[src/rtl/ricerca_pila_pkg.sv]
// Shared types and helpers for the ricerca_pila stack/search unit.
package ricerca_pila_pkg;

  typedef enum logic [1:0] {
    ST_IDLE,
    ST_SCAN,
    ST_DONE
  } stato_t;

  // Bits needed to address n distinct values; never less than 1.
  function automatic int unsigned larghezza(input int unsigned n);
    return (n <= 2) ? 1 : $clog2(n);
  endfunction

endpackage

[src/rtl/ricerca_pila_confronto.sv]
// confronto_parola: combinational N-bit equality, low when the two words match.
module confronto_parola #(
  parameter int unsigned N = 16
) (
  input  logic [N-1:0] parola_a,
  input  logic [N-1:0] parola_b,
  output logic         diverso
);

  assign diverso = (parola_a != parola_b);

endmodule

[src/rtl/ricerca_pila.sv]
// Stack of DEPTH N-bit words with a top-down associative search port.
// Optional occupancy output enabled by defining RICERCA_PILA_CONTEGGIO_EN.
module ricerca_pila
  import ricerca_pila_pkg::*;
#(
  parameter int unsigned N     = 16,
  parameter int unsigned DEPTH = 8
) (
  input  logic                            clk,
  input  logic                            rst_n,
  input  logic                            push,
  input  logic                            pop,
  input  logic [N-1:0]                    dato_in,
  input  logic                            cerca,
  input  logic [N-1:0]                    chiave,
  output logic [N-1:0]                    dato_out,
  output logic                            vuota,
  output logic                            piena,
  output logic                            occupato,
  output logic                            fatto,
  output logic                            trovato,
  output logic [larghezza(DEPTH)-1:0]     indice,
  output logic                            errore
`ifdef RICERCA_PILA_CONTEGGIO_EN
  ,
  output logic [larghezza(DEPTH+1)-1:0]   conteggio
`endif
);

  localparam int unsigned PW = larghezza(DEPTH);
  localparam int unsigned SW = larghezza(DEPTH + 1);

  stato_t         state_q, state_d;
  logic [SW-1:0]  sp_q, sp_d;
  logic [PW-1:0]  ptr_q, ptr_d;
  logic [N-1:0]   chiave_q, chiave_d;
  logic           trovato_q, trovato_d;
  logic [PW-1:0]  indice_q, indice_d;
  logic           fatto_q, fatto_d;
  logic           errore_q, errore_d;

  logic [N-1:0]   mem_q [DEPTH];
  logic           wr_en;
  logic [PW-1:0]  wr_addr;
  logic [PW-1:0]  top_idx;
  logic           diverso;
  logic           vuota_c, piena_c;

  assign top_idx = PW'(sp_q - SW'(1));
  assign vuota_c = (sp_q == '0);
  assign piena_c = (sp_q == SW'(DEPTH));

  confronto_parola #(.N(N)) u_confronto (
    .parola_a (mem_q[ptr_q]),
    .parola_b (chiave_q),
    .diverso  (diverso)
  );

  always_comb begin
    state_d   = state_q;
    sp_d      = sp_q;
    ptr_d     = ptr_q;
    chiave_d  = chiave_q;
    trovato_d = trovato_q;
    indice_d  = indice_q;
    // fatto is registered, so it trails the DONE state by one cycle
    fatto_d   = (state_q == ST_DONE);
    errore_d  = 1'b0;
    wr_en     = 1'b0;
    wr_addr   = top_idx;
    unique case (state_q)
      ST_IDLE: begin
        if (cerca) begin
          chiave_d  = chiave;
          trovato_d = 1'b0;
          errore_d  = push | pop;
          if (vuota_c) begin
            indice_d = '0;
            state_d  = ST_DONE;
          end else begin
            ptr_d   = top_idx;
            state_d = ST_SCAN;
          end
        end else if (push && pop) begin
          // Replace top; on an empty stack this degenerates to a plain push
          wr_en = 1'b1;
          if (vuota_c) begin
            wr_addr = '0;
            sp_d    = sp_q + SW'(1);
          end
        end else if (push) begin
          if (piena_c) begin
            errore_d = 1'b1;
          end else begin
            wr_en   = 1'b1;
            wr_addr = PW'(sp_q);
            sp_d    = sp_q + SW'(1);
          end
        end else if (pop) begin
          if (vuota_c) errore_d = 1'b1;
          else         sp_d     = sp_q - SW'(1);
        end
      end
      ST_SCAN: begin
        errore_d = push | pop | cerca;
        if (!diverso) begin
          trovato_d = 1'b1;
          indice_d  = ptr_q;
          state_d   = ST_DONE;
        end else if (ptr_q == '0) begin
          indice_d = '0;
          state_d  = ST_DONE;
        end else begin
          ptr_d = ptr_q - PW'(1);
        end
      end
      ST_DONE: begin
        errore_d = push | pop | cerca;
        state_d  = ST_IDLE;
      end
      default: state_d = ST_IDLE;
    endcase
  end

  always_ff @(posedge clk or negedge rst_n) begin
    if (!rst_n) begin
      state_q   <= ST_IDLE;
      sp_q      <= '0;
      ptr_q     <= '0;
      chiave_q  <= '0;
      trovato_q <= 1'b0;
      indice_q  <= '0;
      fatto_q   <= 1'b0;
      errore_q  <= 1'b0;
    end else begin
      state_q   <= state_d;
      sp_q      <= sp_d;
      ptr_q     <= ptr_d;
      chiave_q  <= chiave_d;
      trovato_q <= trovato_d;
      indice_q  <= indice_d;
      fatto_q   <= fatto_d;
      errore_q  <= errore_d;
    end
  end

  always_ff @(posedge clk) begin
    if (wr_en) mem_q[wr_addr] <= dato_in;
  end

  assign dato_out = vuota_c ? '0 : mem_q[top_idx];
  assign vuota    = vuota_c;
  assign piena    = piena_c;
  assign occupato = (state_q != ST_IDLE);
  assign fatto    = fatto_q;
  assign trovato  = trovato_q;
  assign indice   = indice_q;
  assign errore   = errore_q;
`ifdef RICERCA_PILA_CONTEGGIO_EN
  assign conteggio = sp_q;
`endif

endmodule

[config.mk]
export PLATFORM = asap7
export DESIGN_NAME = ricerca_pila
export DESIGN_NICKNAME = d
export VERILOG_FILES = /design/src/rtl/ricerca_pila_pkg.sv /design/src/rtl/ricerca_pila_confronto.sv /design/src/rtl/ricerca_pila.sv
export SDC_FILE = /design/constraint.sdc
export NUM_CORES = 1
export LEC_CHECK = 0
export BUFFER_PORTS_ARGS = -buffer_cell BUFx3_ASAP7_75t_R
export CAP_MARGIN = 15
export CELL_PAD_IN_SITES_DETAIL_PLACEMENT = 2
export CELL_PAD_IN_SITES_GLOBAL_PLACEMENT = 2
export CORE_MARGIN = 2
export CORE_UTILIZATION = 44
export CORNER = BC
export CTS_CLUSTER_DIAMETER = 25
export DETAILED_ROUTE_END_ITERATION = 8
export GPL_ROUTABILITY_DRIVEN = 1
export PLACE_DENSITY = 0.91
export SYNTH_ARGS = -nofsm -noshare
export SYNTH_HDL_FRONTEND = slang
export SYNTH_SLANG_ARGS = --single-unit
[constraint.sdc]
# times in ps, capacitances in fF
create_clock -name clk -period 615 [get_ports clk]
set_input_delay 123 -clock clk [delete_from_list [all_inputs] [get_ports clk]]
set_output_delay 123 -clock clk [all_outputs]
set_load 1 [all_outputs]
==> run metrics, run 1 <==
Post-synth ARST share 19.5%; Post-synth top flop DFFHQNx1; post-synthesis compound-gate area fraction 30.2%; WL per Instance 3.08 um; CTS tree built; area grow syn2layout 7.34%; Buf/Inv on CP 3; status finished, final reports clean; Core Rows 64; Setup Skew 4.17 ps; CTS Hold Buffers Added 0; first-pass GRT wire length 5.69 mm; PwrDens 20,300 mW/mm2; largest net degree at the start of global routing 89; RSZ-0062 raised after global routing no; share of the synthesized area in the top cell type 27.8%; critical path type reg2out; total CTS buffers 17; leading area contributor after synthesis DFFHQNx1; Clock Sinks 159; most common cell in the netlist AO21x1; Netlist cell types 38; Final min period 516 ps; Top delay family on crit path simple AND/OR/NAND/NOR gates; Routed Antenna Nets 0; synthesized area 134 um2; Die X 21.5 um; CP required 492 ps; Vias 10,300; H-tree depth 4; Worst-path clk slew 12 ps; yosys warns 1; CP most frequent cell BUFx3; Initial Util 44.6%; max_slew headroom 27.0%; die area 461 um2; Synth top cells by count 161 x AO21x1, 143 x NAND2x1, 128 x DFFHQNx1; vias per cell 8.23; Fin Hold WS 45.7 ps; worst skew pair latency 64 ps; worst slew pin tran 234 ps; synthesized-area fraction occupied by adder cells 0%; simple-gate share of the synthesized area 25.2%; Hold Crit Class reg2reg; CP max-delay cell NAND2x1; largest family of logic cells by synthesized area compound AO/OA/AOI/OAI gates; max incr delay on CP 91 ps; sequential share of the synthesized area 36.6%; Syn Area/Cell 0.125 um2; post-CTS setup buffers 0; Setup TNS 0 ps; Synth area leaders DFFHQNx1 28%, AO21x1 10%, NAND2x1 9.3%; io pins 62; Post-Syn Instances 1,072; GPL Wtd Cong 0.592; post-synthesis xor/xnor area fraction 0.837%; DR pass1 iterations 4; number of DRC markers in iteration 0 248; Worst EP arrival 393 ps; Antenna diodes 0; Global Route Usage Sum 9.97%; Max FO, Critical Path 29; DP HPWL 2.61 mm; DRC 0; fin crit share 83.9%; static leakage 84.3 nW; #FFs+latches synth 159; post-cts resize count 0; final net count 1,148; Hold Fails Final Rpt 0; Core Region 300 um2; Max Cap Viol 0; vias in the first global route 9,735; max-slew violations 0; share of layout cells above drive strength 1 27.8%; Congestion Overflow GR 0; startpoint types flip-flop; count of final setup violators 0; Peak supply drop 4.07 mV; Peak Freq 1940 MHz; CTS root buf BUFx4; Die H 21.5 um; Critical Path Sink Type output port; Routed WL 3.86 mm; Max clock buf depth 2; Critical Path, Cell by Cell INVx1, BUFx3, NAND2x1, OA222x2, AO32x1, AOI21x1, BUFx3; I/O Buffers 61
per-layer routing:
| metal | wire length, um | up-vias | global-route usage (%) | share of wire (%) |
|---|---|---|---|---|
| M2 | 1450 | 5862 | 22.5 | 38 |
| M1 | - | 3768 | - | - |
| M4 | 396 | 68 | 2.62 | 10 |
| M3 | 1930 | 594 | 21.0 | 50 |
| M5 | 82 | 0 | 1.99 | 2.1 |
| M6 | 0 | 0 | 0 | 0 |
| M7 | 0 | - | 0 | 0 |
placed cells by master, fill, tap and decap left out, drive strengths merged:
master / synthesis / final
OA21: 71 / 71
OR3: 29 / 29
AND2: 45 / 45
AO211: 4 / 4
AO22: 1 / 1
OR4: 8 / 8
TIEHI: 1 / 31
AO21: 161 / 161
AOI21: 19 / 19
OA222: 12 / 12
NAND2: 143 / 143
OA211: 51 / 51
AO32: 14 / 14
XOR2: 2 / 2
AO33: 6 / 6
XNOR2: 5 / 5
NAND3: 5 / 5
OA22: 11 / 11
AOI211: 6 / 6
AND4: 7 / 7
AND5: 3 / 3
OAI21: 9 / 9
OAI22: 7 / 7
DFFHQN: 128 / 128
INV: 76 / 80
BUF: 77 / 94
NOR2: 107 / 107
NOR3: 3 / 3
AO221: 3 / 3
OR2: 4 / 4
AND3: 19 / 19
OR5: 3 / 3
OA31: 1 / 1
DFFASRHQN: 31 / 31
sequential cells by signal (all words and copies together) (netlist names):
register	flops
mem_q	128
sp_q	4
state_q	2
indice	3
ptr_q	3
chiave_q	16
trovato	1
errore	1
fatto	1
final timing paths:
path | from | endpoint | slack, ps | cells after the start
worst max-delay path | sp_q[1]$_DFFE_PN0P_ | dato_out[3] | 99 | 7
worst min-delay path | mem_q[7][0]$_DFFE_PP_ | mem_q[7][0]$_DFFE_PP_ | 46 | 2
worst max register to register | sp_q[0]$_DFFE_PN0P_ | mem_q[1][3]$_DFFE_PP_ | 150 | 9
worst min register to register | mem_q[7][0]$_DFFE_PP_ | mem_q[7][0]$_DFFE_PP_ | 46 | 2
max in group asynchronous | rst_n | chiave_q[10]$_DFFE_PN0P_ | 525 | 1
min in group asynchronous | rst_n | errore$_DFF_PN0_ | 66 | 1
tightest hold or removal path, stage by stage, from the launching register on:
cell and delay [ps]:
DFFHQNx1 39, NAND2x1 7, OA21x2 11
area by class of cell:
cell class | count | area (um2)
Sequential cell | 159 | 49.1
Clock inverter | 4 | 0.306
Timing Repair Buffer | 67 | 5.92
Tap cell | 128 | 3.73
Inverter | 76 | 3.35
Clock buffer | 27 | 4.71
Multi-Input combinational cell | 759 | 75.5
Fill cell | 2012 | 156
Tie cell | 31 | 1.36
stage by stage:
step	area [um2]	setup slack [ps]	cells	utilization, %	total power, mW
final	144	99.3	1251	47.9	2.92
after global routing	144	88.1	1251	47.9	3.01
after CTS	144	106	1251	47.9	2.91
after detailed placement	139	160	1220	46.3	2.55
after global placement	139	164	1220	46.3	2.52
after floorplan	135	288	1102	-	2.27
cell families (layout without fill, tap and decap cells):
| kind of cell | Yosys count | in the layout |
|---|---|---|
| DFF | 159 | 159 |
| and+or+nand+nor | 376 | 376 |
| other | 1 | 31 |
| buffers and inverters | 153 | 174 |
| xor gates and xnor gates | 7 | 7 |
| AOI/OAI and AO/OA | 376 | 376 |
power breakdown:
group / switching [mW] / total, mW / leakage (nW) / internal [mW]
Clock: 0.153 / 0.362 / 4.54 / 0.209
Combinational: 0.749 / 1.59 / 58.2 / 0.838
Sequential: 0.251 / 0.971 / 21.6 / 0.720
Power figures use the tool's default switching activity.
==> run 2: changes to the inputs <==
--- a/config.mk
+++ b/config.mk
@@ -10,12 +10,12 @@
 export CELL_PAD_IN_SITES_DETAIL_PLACEMENT = 2
 export CELL_PAD_IN_SITES_GLOBAL_PLACEMENT = 2
 export CORE_MARGIN = 2
-export CORE_UTILIZATION = 44
+export CORE_UTILIZATION = 41
 export CORNER = BC
 export CTS_CLUSTER_DIAMETER = 25
 export DETAILED_ROUTE_END_ITERATION = 8
 export GPL_ROUTABILITY_DRIVEN = 1
-export PLACE_DENSITY = 0.91
+export PLACE_DENSITY = 0.86
 export SYNTH_ARGS = -nofsm -noshare
 export SYNTH_HDL_FRONTEND = slang
 export SYNTH_SLANG_ARGS = --single-unit
==> constraint.sdc (replaced) <==
# times in ps, capacitances in fF
create_clock -name clk -period 523 [get_ports clk]
set_input_delay 104.6 -clock clk [delete_from_list [all_inputs] [get_ports clk]]
set_output_delay 104.6 -clock clk [all_outputs]
set_load 1 [all_outputs]
==> run 2 against run 1 <==
Critical path depth fell by 1. Clock power rose by 26%. Clock skew is 0.61 ps higher. Global-route usage down 0.44 points.
==> run metrics, run 2 (synthesis results as in run 1) <==
status finished, final reports clean; PwrDens 23,600 mW/mm2; Core Region 321 um2; DRC 0; Final Core Density 45.5%; Initial Util 41.7%; max-slew violations 0; number of DRC markers in iteration 0 254; vias in the first global route 9,632; post-cts resize count 0; max_slew headroom 36.3%; die area 488 um2; Die X 22.1 um; Biggest register mem_q; io pins 62; DP HPWL 2.61 mm; Final min period 448 ps; Top Registers mem_q: 128 flops, chiave_q: 16 flops, sp_q: 4 flops; Die H 22.1 um; Congestion Overflow GR 0; total CTS buffers 17; vias per cell 8.04; Critical Path Sink Type output port; Hold Crit Class reg2reg; Max FO, Critical Path 15; CTS Hold Buffers Added 0; count of final setup violators 0; I/O Buffers 61; max reg flops 128; CTS root buf BUFx4; reg2reg end ptr_q[1]$_DFFE_PN0P_; largest net degree at the start of global routing 88; startpoint types flip-flop; Vias 10,200; worst skew pair latency 66 ps; DR pass1 iterations 6; R2R depth 8; Core Rows 66; worst slew pin tran 204 ps; Worst EP arrival 343 ps; Reg2Reg Setup Slack 151 ps; Setup TNS 0 ps; Global Route Usage Sum 9.53%; reg-to-reg startpoint ptr_q[0]$_DFFE_PN0P_; Critical Path, Cell by Cell INVx1, NAND2x1, OA222x2, AO32x1, AOI21x1, BUFx3; Max Cap Viol 0; Peak Freq 2230 MHz; static leakage 86.1 nW; Min-Delay Path Depth 2; Routed WL 3.86 mm; share of layout cells above drive strength 1 28.7%; Setup Skew 4.78 ps; Max clock buf depth 2; RSZ-0062 raised after global routing no; Antenna diodes 0; post-CTS setup buffers 0; first-pass GRT wire length 5.70 mm; max incr delay on CP 81 ps; commonest non-fill, non-tap cell in the layout AO21x1; CTS tree built; Worst-path clk slew 14 ps; WL per Instance 3.04 um; Hold Fails Final Rpt 0; area grow syn2layout 8.91%; critical path type reg2out; Worst Hold Path EP mem_q[3][0]$_DFFE_PP_; CP required 418 ps; final net count 1,161; CP max-delay cell DFFASRHQNx1; most frequent cells in the layout 161 x AO21x1, 143 x NAND2x1, 128 x DFFHQNx1; Clock Sinks 159; Worst Setup SP sp_q[0]$_DFFE_PN0P_; Routed Antenna Nets 0; H-tree depth 4; GPL Wtd Cong 0.596; fin crit share 85.6%; hold_sp mem_q[3][0]$_DFFE_PP_; Peak supply drop 4.63 mV
run 2: changes by cell type in the layout (fill, tap and decap cells not counted), sizes merged:
| cell | delta |
|---|---|
| BUF | +6 |
| CKINVDC | +2 |
| INV | +6 |
run 2: final cells by class:
| cell class | count | area (um2) |
|---|---|---|
| flip-flops and latches | 159 | 49.1 |
| repair buffers | 80 | 7.06 |
| clock buffers | 20 | 4.27 |
| inverters | 76 | 3.35 |
| fillers | 2097 | 175 |
| well taps | 132 | 3.85 |
| tie cells | 31 | 1.36 |
| multi-input cells | 759 | 75.5 |
| clock inverters | 12 | 1.60 |
run 2: worst max path at each step:
stage	to	cells after the start
2_1_floorplan	mem_q[7][8]$_DFFE_PP_	9
3_3_place_gp	mem_q[5][3]$_DFFE_PP_	10
3_5_place_dp	dato_out[10]	6
4_1_cts	dato_out[10]	6
5_1_grt	dato_out[6]	6
6_report	dato_out[6]	6
run 2: metrics by stage:
step	hold slack, ps	std cells	setup slack, ps	total power, mW	cell area (um2)
floorplan	44.1	1102	214	2.67	135
global placement	45.0	1237	155	2.97	140
detailed placement	45.6	1237	152	2.99	140
CTS	45.3	1269	79.7	3.45	146
global route	44.4	1269	65.7	3.56	146
finish	45.9	1269	75.4	3.45	146
run 2: worst max-delay path, delay by kind of cell (launching register included):
kind,cells,cell delay [ps]
flops,1,81
buf+inv,2,60
compound gates,3,66
simple gates,1,65
run 2: layer usage:
metal | track usage (%) | routed length, um | part of all wire (%) | vias up
M2 | 22.0 | 1540 | 40 | 5825
M5 | 1.50 | 52 | 1.3 | 0
M4 | 2.34 | 325 | 8.4 | 56
M1 | - | - | - | 3795
M3 | 20.1 | 1950 | 50 | 527
M6 | 0 | 0 | 0 | 0
M7 | 0 | 0 | 0 | -
run 2: power breakdown:
part           leakage [nW]  internal [mW]  switching, mW
clock network          5.05          0.249          0.208
registers              21.6          0.846          0.277
logic                  59.5          0.982          0.889
==> run 3: changes to the inputs <==
--- a/config.mk
+++ b/config.mk
@@ -16,6 +16,8 @@
 export DETAILED_ROUTE_END_ITERATION = 8
 export GPL_ROUTABILITY_DRIVEN = 1
 export PLACE_DENSITY = 0.86
+export RECOVER_POWER = 50
 export SYNTH_ARGS = -nofsm -noshare
 export SYNTH_HDL_FRONTEND = slang
 export SYNTH_SLANG_ARGS = --single-unit
+export TNS_END_PERCENT = 50
==> run 3 against run 2 <==
Clock skew grew 0.080 ps. First-iteration DRC count down 0.39%. Power down 0.13%. Combinational power about the same. Die area is the same. Count of clock-buffer cells in the layout stayed put. Hold slack about the same. Critical path depth stayed put. Wire length hardly changed. Sequential share of layout area barely moved. Critical path type unchanged.
==> run metrics, run 3 (synthesis results as in run 1) <==
status finished, final reports clean; post-cts resize count 0; Global Route Usage Sum 9.53%; first-pass GRT wire length 5.70 mm; startpoint types flip-flop; Congestion Overflow GR 0; Critical Path Sink Type output port; max reg flops 128; vias per cell 8.05; Core Region 321 um2; DP HPWL 2.61 mm; most frequent cells in the layout 161 x AO21x1, 143 x NAND2x1, 128 x DFFHQNx1; reg-to-reg startpoint sp_q[1]$_DFFE_PN0P_; worst slew pin tran 181 ps; CTS root buf BUFx4; Worst Hold Path EP mem_q[3][0]$_DFFE_PP_; count of final setup violators 0; R2R depth 10; Worst-path clk slew 14 ps; Peak Freq 2230 MHz; share of layout cells above drive strength 1 28.6%; post-CTS setup buffers 0; static leakage 85.7 nW; Clock Sinks 159; area grow syn2layout 8.77%; critical path type reg2out; Routed Antenna Nets 0; number of fill cells in the layout 2,102; hold_sp mem_q[3][0]$_DFFE_PP_; Min-Delay Path Depth 2; PwrDens 23,600 mW/mm2; Setup TNS 0 ps; Hold Crit Class reg2reg; Initial Util 41.7%; Core Rows 66; DRC 0; Top Registers mem_q: 128 flops, chiave_q: 16 flops, sp_q: 4 flops; commonest non-fill, non-tap cell in the layout AO21x1; vias in the first global route 9,632; max_slew headroom 43.4%; reg2reg end mem_q[5][4]$_DFFE_PP_; WL per Instance 3.04 um; CTS tree built; CTS Hold Buffers Added 0; Max clock buf depth 2; H-tree depth 4; worst skew pair latency 66 ps; Antenna diodes 0; Die X 22.1 um; RSZ-0062 raised after global routing no; max-slew violations 0; Routed WL 3.86 mm; final net count 1,161; Hold Fails Final Rpt 0; Peak supply drop 4.64 mV; Final Core Density 45.4%; Die H 22.1 um; Final min period 449 ps; I/O Buffers 61; Worst EP arrival 344 ps; number of DRC markers in iteration 0 253; CP required 418 ps; largest net degree at the start of global routing 88; Fin Hold WS 45.9 ps; Biggest register mem_q; io pins 62; DR pass1 iterations 6; Max Cap Viol 0; Reg2Reg Setup Slack 146 ps; Setup Skew 4.86 ps; GPL Wtd Cong 0.596; die area 488 um2; Vias 10,200; total CTS buffers 17; fin crit share 85.8%; Max FO, Critical Path 15
## run 3: how the worst max path moves through the flow
stage / to / slack (ps) / depth (start not counted) / startpoint
after floorplan: mem_q[7][8]$_DFFE_PP_ / 214 / 9 / push
after global placement: mem_q[5][3]$_DFFE_PP_ / 155 / 10 / cerca
after detailed placement: dato_out[10] / 152 / 6 / sp_q[0]$_DFFE_PN0P_
after CTS: dato_out[10] / 80 / 6 / sp_q[0]$_DFFE_PN0P_
after global routing: dato_out[6] / 65 / 6 / sp_q[0]$_DFFE_PN0P_
final: dato_out[6] / 74 / 6 / sp_q[0]$_DFFE_PN0P_
## run 3: power by group
group | internal, mW | total, mW | switching, mW | leakage [nW]
Sequential | 0.846 | 1.12 | 0.277 | 21.6
Clock | 0.249 | 0.457 | 0.208 | 5.05
Combinational | 0.978 | 1.87 | 0.888 | 59.1
## run 3: per-stage QoR
step | worst slack, ps | cells | area (um2) | power (mW)
6_report | 74.5 | 1269 | 146 | 3.45
5_1_grt | 65.0 | 1269 | 146 | 3.56
4_1_cts | 79.7 | 1269 | 146 | 3.45
3_5_place_dp | 152 | 1237 | 140 | 2.99
3_3_place_gp | 155 | 1237 | 140 | 2.97
2_1_floorplan | 214 | 1102 | 135 | 2.67
## run 3: critical path, cell delays in order, from the launching register on
cell and delay, ps:
DFFASRHQNx1 82, INVx1 43, NAND2x1 64, OA222x2 38
AO32x1 20, AOI21x1 8, BUFx3 17
## run 3: routing by layer
layer / share of wire, % / GRT usage, % / wire, um / vias to the layer above
M1: - / - / - / 3795
M2: 40 / 22.0 / 1530 / 5834
M3: 50 / 20.1 / 1950 / 523
M4: 8.6 / 2.34 / 333 / 58
M5: 1.3 / 1.50 / 52 / 0
M6: 0 / 0 / 0 / 0
M7: 0 / 0 / 0 / -
## run 3: cell type report
type | count | area (um2) | area share, %
clock buffers | 20 | 4.27 | 2.93
clock inverters | 12 | 1.60 | 1.10
inverters | 76 | 3.34 | 2.29
multi-input cells | 759 | 75.5 | 51.8
flip-flops and latches | 159 | 49.1 | 33.6
well taps | 132 | 3.85 | 2.64
tie cells | 31 | 1.36 | 0.929
repair buffers | 80 | 6.88 | 4.72
